--- src/rtl/onewire_xfer_engine.sv ---
// rtl/onewire_xfer_engine.sv - 1-Wire bus reset/presence, word write and word read engine
// Each timed phase reloads a down-counter with its length minus one and exits when the counter reaches zero.
module onewire_xfer_engine #(
  parameter int CLKS_PER_US = 50,
  parameter int NBITS       = 8,
  parameter int T_RSTL      = 480,
  parameter int T_PDWAIT    = 70,
  parameter int T_RSTREC    = 410,
  parameter int T_RDL       = 6,
  parameter int T_RDS       = 9,
  parameter int T_RDREC     = 55,
  parameter int T_W1L       = 6,
  parameter int T_W1REC     = 64,
  parameter int T_W0L       = 60,
  parameter int T_W0REC     = 10
) (
  input  logic             clk,
  input  logic             rst,
  input  logic             start,
  input  logic [1:0]       op,
  input  logic [NBITS-1:0] wdata,
  input  logic             dq_in,
  output logic             dq_out_en,
  output logic [NBITS-1:0] rdata,
  output logic             presence,
  output logic             busy,
  output logic             done
);

  function automatic int umax(input int a, input int b);
    return (a > b) ? a : b;
  endfunction

  localparam int MAXT = umax(umax(umax(T_RSTL, T_PDWAIT), umax(T_RSTREC, T_RDL)),
                        umax(umax(umax(T_RDS, T_RDREC), umax(T_W1L, T_W1REC)), umax(T_W0L, T_W0REC)))
                        * CLKS_PER_US;
  localparam int CW = $clog2(MAXT + 1);
  localparam int IW = (NBITS > 1) ? $clog2(NBITS) : 1;

  localparam logic [CW-1:0] L_RSTL   = CW'(T_RSTL * CLKS_PER_US - 1);
  localparam logic [CW-1:0] L_PDWAIT = CW'(T_PDWAIT * CLKS_PER_US - 1);
  localparam logic [CW-1:0] L_RSTREC = CW'(T_RSTREC * CLKS_PER_US - 1);
  localparam logic [CW-1:0] L_RDL    = CW'(T_RDL * CLKS_PER_US - 1);
  localparam logic [CW-1:0] L_RDS    = CW'(T_RDS * CLKS_PER_US - 1);
  localparam logic [CW-1:0] L_RDREC  = CW'(T_RDREC * CLKS_PER_US - 1);
  localparam logic [CW-1:0] L_W1L    = CW'(T_W1L * CLKS_PER_US - 1);
  localparam logic [CW-1:0] L_W1REC  = CW'(T_W1REC * CLKS_PER_US - 1);
  localparam logic [CW-1:0] L_W0L    = CW'(T_W0L * CLKS_PER_US - 1);
  localparam logic [CW-1:0] L_W0REC  = CW'(T_W0REC * CLKS_PER_US - 1);
  localparam logic [IW-1:0] LAST_IDX = IW'(NBITS - 1);

  localparam logic [1:0] OP_RST = 2'b00;
  localparam logic [1:0] OP_WR  = 2'b01;
  localparam logic [1:0] OP_RD  = 2'b10;
  localparam logic [1:0] OP_BAD = 2'b11;

  typedef enum logic [2:0] {
    IDLE, RST_LOW, RST_WAIT, RST_REC, SLOT_LOW, SLOT_SAMPLE, SLOT_REC, FINISH
  } state_t;

  state_t           state_q, state_d;
  logic [CW-1:0]    cnt_q, cnt_d;
  logic [IW-1:0]    idx_q, idx_d, idx_nxt;
  logic [1:0]       op_q, op_d;
  logic [NBITS-1:0] wdata_q, wdata_d;
  logic [NBITS-1:0] rdata_q, rdata_d;
  logic             presence_q, presence_d;
  logic             last;

  always_ff @(posedge clk or posedge rst) begin
    if (rst) begin
      state_q    <= IDLE;
      cnt_q      <= '0;
      idx_q      <= '0;
      op_q       <= OP_RST;
      wdata_q    <= '0;
      rdata_q    <= '0;
      presence_q <= 1'b0;
    end else begin
      state_q    <= state_d;
      cnt_q      <= cnt_d;
      idx_q      <= idx_d;
      op_q       <= op_d;
      wdata_q    <= wdata_d;
      rdata_q    <= rdata_d;
      presence_q <= presence_d;
    end
  end

  always_comb begin
    state_d    = state_q;
    cnt_d      = cnt_q;
    idx_d      = idx_q;
    op_d       = op_q;
    wdata_d    = wdata_q;
    rdata_d    = rdata_q;
    presence_d = presence_q;
    idx_nxt    = idx_q + 1'b1;
    last       = (cnt_q == '0);
    if (!last) cnt_d = cnt_q - 1'b1;

    case (state_q)
      IDLE: begin
        if (start && op != OP_BAD) begin
          op_d    = op;
          wdata_d = wdata;
          idx_d   = '0;
          if (op == OP_RST) begin
            state_d = RST_LOW;
            cnt_d   = L_RSTL;
          end else begin
            state_d = SLOT_LOW;
            cnt_d   = (op == OP_RD) ? L_RDL : (wdata[0] ? L_W1L : L_W0L);
          end
        end
      end
      RST_LOW: if (last) begin
        state_d = RST_WAIT;
        cnt_d   = L_PDWAIT;
      end
      RST_WAIT: if (last) begin
        presence_d = ~dq_in;
        state_d    = RST_REC;
        cnt_d      = L_RSTREC;
      end
      RST_REC: if (last) state_d = FINISH;
      SLOT_LOW: if (last) begin
        if (op_q == OP_RD) begin
          state_d = SLOT_SAMPLE;
          cnt_d   = L_RDS;
        end else begin
          state_d = SLOT_REC;
          cnt_d   = wdata_q[idx_q] ? L_W1REC : L_W0REC;
        end
      end
      SLOT_SAMPLE: if (last) begin
        rdata_d[idx_q] = dq_in;
        state_d        = SLOT_REC;
        cnt_d          = L_RDREC;
      end
      SLOT_REC: if (last) begin
        idx_d = idx_nxt;
        if (idx_q == LAST_IDX) begin
          state_d = FINISH;
        end else begin
          state_d = SLOT_LOW;
          cnt_d   = (op_q == OP_RD) ? L_RDL : (wdata_q[idx_nxt] ? L_W1L : L_W0L);
        end
      end
      FINISH: state_d = IDLE;
      default: state_d = IDLE;
    endcase
  end

  // Outputs decode the state register directly so an async reset releases the bus at once.
  assign dq_out_en = (state_q == RST_LOW) || (state_q == SLOT_LOW);
  assign busy      = (state_q != IDLE) && (state_q != FINISH);
  assign done      = (state_q == FINISH);
  assign rdata     = rdata_q;
  assign presence  = presence_q;

endmodule
--- config.mk ---
export PLATFORM = asap7
export DESIGN_NAME = onewire_xfer_engine
export DESIGN_NICKNAME = d
export VERILOG_FILES = /design/src/rtl/onewire_xfer_engine.sv
export SDC_FILE = /design/constraint.sdc
export NUM_CORES = 1
export LEC_CHECK = 0
export CAP_MARGIN = 20
export CORE_ASPECT_RATIO = 2
export CORE_UTILIZATION = 52
export CORNER = TC
export CTS_CLUSTER_DIAMETER = 15
export DETAILED_ROUTE_END_ITERATION = 10
export DONT_BUFFER_PORTS = 1
export HOLD_SLACK_MARGIN = 10.0
export PLACE_DENSITY_LB_ADDON = 0.25
export SYNTH_ARGS = -nofsm -noshare
export SYNTH_HDL_FRONTEND = slang
export SYNTH_SLANG_ARGS = --single-unit
--- constraint.sdc ---
# times in ps, capacitances in fF
create_clock -name clk -period 290 [get_ports clk]
set_input_delay 58 -clock clk [delete_from_list [all_inputs] [get_ports clk]]
set_output_delay 58 -clock clk [all_outputs]
set_load 2 [all_outputs]
==> flow_summary.json, run 1 <==
{
  "powerDensity_mw_per_mm2": 20200,
  "die_height_um": 14.7,
  "clkSinkCount": 40,
  "path_max_fanout": 8,
  "failed_checks": "negative setup slack",
  "die-area_um2": 123,
  "initial_utilization_pct": 53.4,
  "grt_use_total_pct": 9.73,
  "setup_viol": 12,
  "dpl.cell_count": 485,
  "synth_area_um2": 41.9,
  "final_cell_mix": "BUFx3, DFFASRHQNx1, TIEHIx1",
  "tightest_slew_ps": 138,
  "max_freq_ghz": 3.30,
  "n_antenna_cell": 0,
  "period_minus_slack_ps": 303,
  "layout_setup_ws_ps": -13.2,
  "grt_overflow": 0,
  "required_ps": 329,
  "cts.path.max_buffers": 2,
  "dr.pass1.iters": 4,
  "core-area_um2": 78.5,
  "finalSetupTns_ps": -78.0,
  "multiInputGateArea_um2": 24.0,
  "rows": 46,
  "area_growth_pct": 25.2,
  "postSynthAreaPerCell_um2": 0.128,
  "seq_area_um2": 15.2,
  "grt_max_degree": 41,
  "viasPerCell": 6.46,
  "cts_max_level": 2,
  "fin_skew_ps": 3.75,
  "ys_types": 33,
  "clkTransAtPathRegs_ps": 24,
  "io_pins": 26,
  "wl_per_cell_um": 1.84,
  "dr.first_iter.drc_count": 48,
  "synth_cells": 326,
  "dp_slack_ps": -8.24,
  "end_kind": "register",
  "synth_top_flop_cell": "DFFASRHQNx1",
  "grt_setup_unrepaired": "true",
  "final.period_utilization_pct": 105,
  "layout-drive-gt1-share_pct": 39.0,
  "hold_viol": 0,
  "die_w_um": 8.35,
  "cts_tree": "built",
  "startpoint_type": "register",
  "ir_drop_mv": 4.55,
  "async_flop_share_pct": 100,
  "ys_seq_area_share_pct": 36.2,
  "relSlewSlack_pct": 56.9,
  "fill_cells": 423,
  "drc": 0,
  "worstSetupPathType": "register to register",
  "synth-seq-cells": 40,
  "numCtsBuffers": 5,
  "place_congestion": 0.542,
  "slew_viol_final": 0,
  "root_buffer": "BUFx4",
  "arrival_ps": 342,
  "hold_path.class": "primary input to register",
  "port_buffers": 0,
  "num_vias": 3326,
  "timing.hold.ws_ps": 13.4,
  "grt_pass1_wl_mm": 1.48,
  "maxCapViolCount": 0,
  "fin_nets": 437,
  "leakage_nw": 43.6,
  "antenna_left": 0,
  "wl_um": 946,
  "grt_pass1_vias": 3140,
  "mostFrequentLayoutCell": "BUFx3",
  "clock_latency_ps": 57,
  "finalNonFillerCells": 515,
  "dpl.hpwl_um": 738,
  "synth-warning-count": 1,
  "status": "finished with violations"
}
synth_stat cells, drive strengths merged (6+ instances only):
master | n | area, um2
NAND2 | 41 | 3.59
DFFASRHQN | 40 | 15.2
INV | 36 | 1.57
OA21 | 34 | 3.47
AND3 | 22 | 1.92
AO21 | 18 | 1.57
OR3 | 18 | 1.57
AND2 | 16 | 1.52
BUF | 16 | 1.40
OR4 | 11 | 1.12
NOR2 | 9 | 0.787
OA211 | 9 | 1.05
AOI21 | 8 | 0.933
AND4 | 7 | 0.758
OR2 | 6 | 0.525
kinds of logic (layout without fill, tap and decap cells):
logic type | after synthesis | count (layout) | share of synthesized area [%]
and+or+nand+nor | 140 | 140 | 31.4
AOI/OAI and AO/OA | 87 | 87 | 22.9
buffers and inverters | 52 | 110 | 7.10
DFF | 40 | 40 | 36.2
xor gates and xnor gates | 6 | 6 | 2.30
other | 1 | 40 | 0.104
metrics by stage:
step / util (%) / total power, mW / cell area [um2]
2_1_floorplan: - / 0.770 / 43.7
3_3_place_gp: 62.5 / 0.896 / 49.1
3_5_place_dp: 62.5 / 0.903 / 49.1
4_1_cts: 65.7 / 1.04 / 51.6
5_1_grt: 66.8 / 1.09 / 52.4
6_report: 66.8 / 1.06 / 52.4
where the power goes:
part / switching, mW / internal (mW)
sequential: 0.0501 / 0.224
combinational: 0.324 / 0.354
clock: 0.0516 / 0.0542
worst paths after layout:
| kind | endpoint | slack [ps] | cells past startpoint | startpoint |
|---|---|---|---|---|
| worst max-delay path | cnt_q[4] | -13 | 8 | idx_q[1] |
| worst min-delay path | op_q[1] | 13 | 2 | op[1] |
| worst max register to register | cnt_q[4] | -13 | 8 | idx_q[1] |
| worst min register to register | rdata[4] | 71 | 2 | rdata[4] |
| max in group asynchronous | cnt_q[6] | 232 | 2 | rst |
| min in group asynchronous | cnt_q[5] | 15 | 2 | rst |
layout make-up:
cell class                      count  share of cell area [%]
Multi-Input combinational cell    233                    45.7
Sequential cell                    40                    28.9
Timing Repair Buffer               67                    12.2
Tap cell                           92                    5.12
Tie cell                           40                    3.34
Inverter                           36                    3.11
Clock buffer                        7                    1.64
worst max-delay path, cell delays in order (launching register included):
cell	delay (ps)
DFFASRHQNx1	77
BUFx6f	31
OA21x2	28
AO211x2	24
OA33x2	40
BUFx3	23
OR3x1	28
AND3x1	19
NAND2x1	12
sequential cells by signal (all words and copies together) (netlist names):
name,cells
op_q,2
cnt_q,15
idx_q,3
state_q,3
wdata_q,8
rdata,8
presence,1
routing by layer:
layer | GRT usage [%] | routed length, um | vias up | share of wire [%]
M1 | - | - | 1293 | -
M2 | 15.4 | 267 | 1827 | 28
M4 | 1.45 | 42 | 35 | 4.4
M6 | 0 | 0 | 0 | 0
M5 | 3.18 | 35 | 0 | 3.7
M3 | 25.9 | 601 | 171 | 64
M7 | 0 | 0 | - | 0
timing repair:
item	4_1_cts	5_1_grt
hold buffers	8	0
pin swaps	18	10
cloned	1	1
setup buffers	8	5
hold endpoints to repair	16	0
resized for setup	11	11
endpoints found under the setup margin	20	25
Note: power is estimated with default switching activity, not from simulation.
==> run 2: changes to the inputs <==
Settings changed: ABC_AREA set to 0, MAX_ROUTING_LAYER set to M5.
==> flow_summary.json, run 2 (same netlist as run 1, synthesis figures left out) <==
{
  "clkTransAtPathRegs_ps": 22,
  "grt_overflow": 0,
  "ir_drop_mv": 4.15,
  "slew_viol_final": 0,
  "finalNonFillerCells": 525,
  "area_growth_pct": 27.4,
  "grt_use_total_pct": 13.1,
  "setup_viol": 16,
  "grt_pass1_wl_mm": 1.52,
  "max_freq_ghz": 3.31,
  "cts_tree": "built",
  "finalSetupTns_ps": -85.4,
  "layout_setup_ws_ps": -11.7,
  "layout-drive-gt1-share_pct": 40.4,
  "power.total_mw": 1.09,
  "end_kind": "output pin",
  "dp_slack_ps": -7.97,
  "maxCapViolCount": 0,
  "hold_viol": 0,
  "port_buffers": 0,
  "dr.pass1.iters": 4,
  "fin_skew_ps": 3.75,
  "antenna_left": 0,
  "fin_nets": 446,
  "arrival_ps": 244,
  "clock_latency_ps": 56,
  "cts_max_level": 2,
  "period_minus_slack_ps": 302,
  "die_w_um": 8.35,
  "final_cell_mix": "BUFx3, DFFASRHQNx1, TIEHIx1",
  "die_height_um": 14.7,
  "viasPerCell": 6.40,
  "largest_reg_flops": 15,
  "n_antenna_cell": 0,
  "grt_pass1_vias": 3197,
  "die-area_um2": 123,
  "path_max_fanout": 4,
  "wl_um": 969,
  "root_buffer": "BUFx4",
  "dpl.hpwl_um": 742,
  "place_congestion": 0.576,
  "failed_checks": "negative setup slack",
  "regMostFlops": "cnt_q",
  "status": "finished with violations",
  "clkSinkCount": 40,
  "mostFrequentLayoutCell": "BUFx3",
  "hold_path.class": "primary input to register",
  "grt_max_degree": 41,
  "final.period_utilization_pct": 104,
  "worstSetupPathType": "register to output pin",
  "rows": 46,
  "io_pins": 26,
  "grt_setup_unrepaired": "true",
  "wl_per_cell_um": 1.85,
  "num_vias": 3360,
  "required_ps": 232,
  "initial_utilization_pct": 53.4,
  "startpoint_type": "register",
  "core-area_um2": 78.5,
  "dr.first_iter.drc_count": 105,
  "cts.path.max_buffers": 2,
  "leakage_nw": 44.5,
  "dpl.cell_count": 485,
  "numCtsBuffers": 5,
  "relSlewSlack_pct": 61.7,
  "tightest_slew_ps": 122,
  "drc": 0,
  "powerDensity_mw_per_mm2": 20400
}
[run 2: cell type report]
type / instances / area, um2
clock buffers: 8 / 0.831
fillers: 436 / 25.1
inverters: 36 / 1.62
multi-input cells: 233 / 24.1
well taps: 92 / 2.68
tie cells: 40 / 1.75
repair buffers: 76 / 7.17
flip-flops and latches: 40 / 15.2
[run 2: worst max-delay path, cell delays in order (launching register included)]
cell         delay, ps
DFFASRHQNx1         80
BUFx3               32
OR3x1               32
AND2x2              24
BUFx3               19
[run 2: metrics by stage]
| stage | instance area, um2 | hold WS [ps] | util, % |
|---|---|---|---|
| 4_1_cts | 52.0 | 14.0 | 66.3 |
| 6_report | 53.3 | 15.2 | 68.0 |
| 3_3_place_gp | 49.1 | 68.8 | 62.5 |
| 3_5_place_dp | 49.1 | 68.9 | 62.5 |
| 2_1_floorplan | 43.7 | 62.3 | - |
| 5_1_grt | 53.3 | 11.8 | 68.0 |
[run 2: power breakdown]
| group | internal, mW | total (mW) | switching (mW) |
|---|---|---|---|
| Sequential | 0.224 | 0.273 | 0.0488 |
| Combinational | 0.378 | 0.714 | 0.336 |
| Clock | 0.0494 | 0.101 | 0.0516 |
[run 2: layer usage]
| layer | vias up | track usage [%] | share of wire (%) | wire length, um |
|---|---|---|---|---|
| M1 | 1312 | - | - | - |
| M2 | 1846 | 15.6 | 27 | 265 |
| M3 | 162 | 26.5 | 63 | 615 |
| M4 | 40 | 1.56 | 5.0 | 48 |
| M5 | 0 | 3.73 | 4.1 | 40 |
| M6 | 0 | - | 0 | 0 |
| M7 | - | - | 0 | 0 |
[run 2: worst paths after layout]
check | from | end | slack, ps | depth (start not counted)
max in group asynchronous | rst | state_q[1] | 237 | 2
min in group asynchronous | rst | presence | 20 | 2
min reg2reg | rdata[7] | rdata[7] | 68 | 2
min | op[1] | op_q[1] | 15 | 2
max | state_q[2] | busy | -12 | 4
max reg2reg | cnt_q[9] | rdata[0] | -9 | 8
[run 2: timing repair]
action,4_1_cts,5_1_grt
gates cloned,1,0
endpoints found under the setup margin,20,29
resized for setup,12,11
setup buffers,12,12
endpoints found under the hold margin,16,0
hold buffers,8,0
pin swaps,16,21
==> run 3: changes to the inputs <==
Settings changed: CELL_PAD_IN_SITES_DETAIL_PLACEMENT set to 0, CELL_PAD_IN_SITES_GLOBAL_PLACEMENT set to 1, CORE_UTILIZATION 52 to 46.
==> flow_summary.json, run 3 (same netlist as run 1, synthesis figures left out) <==
{
  "status": "finished with violations",
  "failed_checks": "negative setup slack",
  "finalNonFillerCells": 536,
  "cts.path.max_buffers": 2,
  "ir_drop_mv": 4.76,
  "cts_tree": "built",
  "worstSetupPathType": "register to output pin",
  "wl_per_cell_um": 1.86,
  "end_kind": "output pin",
  "routedLengthm2_um": 290,
  "io_pins": 26,
  "timing.hold.ws_ps": 15.5,
  "dr.first_iter.drc_count": 93,
  "final.period_utilization_pct": 104,
  "max_stage_delay_ps": 79,
  "clkTransAtPathRegs_ps": 22,
  "hold_path.class": "primary input to register",
  "die_height_um": 15.5,
  "arrival_ps": 243,
  "cts_max_level": 2,
  "cp_slowest_cell": "DFFASRHQNx1",
  "die-area_um2": 135,
  "num_vias": 3347,
  "max_freq_ghz": 3.32,
  "layout-drive-gt1-share_pct": 41.3,
  "grt_use_total_pct": 12.1,
  "power.total_mw": 1.09,
  "largest_reg_flops": 15,
  "leakage_nw": 45.9,
  "wl_um": 999,
  "antenna_left": 0,
  "tightest_slew_ps": 122,
  "dr.pass1.iters": 4,
  "routed-wl-m4_um": 36,
  "fin_skew_ps": 3.82,
  "relSlewSlack_pct": 61.8,
  "core-area_um2": 88.6,
  "period_minus_slack_ps": 301,
  "grt_pass1_vias": 3195,
  "fin_nets": 451,
  "port_buffers": 0,
  "r2r_cells": 7,
  "grt_setup_unrepaired": "true",
  "initial_utilization_pct": 47.3,
  "grt_max_degree": 41,
  "dp_slack_ps": -9.49,
  "required_ps": 232,
  "n_antenna_cell": 0,
  "regMostFlops": "cnt_q",
  "mostFrequentLayoutCell": "BUFx3",
  "dpl.cell_count": 502,
  "crit_chain": "BUFx6f -> OR3x1 -> BUFx3 -> NAND2x1",
  "startpoint_type": "register",
  "clkSinkCount": 40,
  "slew_viol_final": 0,
  "maxCapViolCount": 0,
  "final_cell_mix": "BUFx3, DFFASRHQNx1, TIEHIx1",
  "setup_viol": 8,
  "place_congestion": 0.635,
  "root_buffer": "BUFx4",
  "grt_overflow": 0,
  "area_growth_pct": 29.2,
  "numCtsBuffers": 5,
  "powerDensity_mw_per_mm2": 20100,
  "drc": 0,
  "viasPerCell": 6.24,
  "fill_cells": 530,
  "die_w_um": 8.75,
  "grt_pass1_wl_mm": 1.58,
  "hold_viol": 0,
  "clock_latency_ps": 57,
  "layout_setup_ws_ps": -10.9,
  "rows": 49,
  "dpl.hpwl_um": 789,
  "m3WireLength_um": 637,
  "hold_depth": 2,
  "path_max_fanout": 11
}
run 3: layer usage:
layer	up-vias	global-route usage (%)	part of all wire (%)
M6	0	-	0
M7	-	-	0
M2	1880	15.2	29
M3	117	23.9	64
M4	28	1.52	3.6
M1	1322	-	-
M5	0	3.34	3.5
run 3: final timing paths:
path	from	endpoint	slack, ps
max	state_q[0]	dq_out_en	-11
min	op[1]	op_q[1]	16
max reg2reg	cnt_q[9]	rdata[3]	-5
min reg2reg	wdata_q[2]	wdata_q[2]	71
max in group asynchronous	rst	op_q[1]	236
min in group asynchronous	rst	cnt_q[6]	20
run 3: worst max-delay path: cells and delay by family (launching register included):
family | cells | cell delay, ps
flops | 1 | 79
buf+inv | 2 | 54
simple gates | 2 | 51
run 3: area by class of cell:
cell class / instances / area, um2 / area share [%]
Multi-Input combinational cell: 233 / 24.2 / 44.7
Tie cell: 40 / 1.75 / 3.23
Clock buffer: 8 / 0.831 / 1.54
Tap cell: 98 / 2.86 / 5.28
Sequential cell: 40 / 15.2 / 28.0
Inverter: 36 / 1.65 / 3.05
Timing Repair Buffer: 81 / 7.65 / 14.2
run 3: power breakdown:
group          total [mW]  internal [mW]  leakage, nW  switching (mW)
logic               0.716          0.378         38.3           0.338
registers           0.269          0.224         6.64          0.0447
clock network       0.102         0.0495        0.972          0.0526
total                1.09          0.651         45.9           0.436
run 3: per-stage QoR:
step | cell area (um2) | setup TNS (ps) | utilization, %
global placement | 50.2 | -13.6 | 56.7
finish | 54.1 | -35.5 | 61.1
detailed placement | 50.2 | -28.1 | 56.7
CTS | 52.6 | -23.6 | 59.4
global route | 54.1 | -101 | 61.1
floorplan | 43.7 | -38.8 | -
run 3: timing repair:
action                                  4_1_cts  5_1_grt
endpoints found under the setup margin       16       24
gates cloned                                  0        2
setup buffers                                 7        8
resized for setup                             7       17
hold endpoints to repair                     16        1
hold buffers                                  8        1
pin swaps                                     9       25
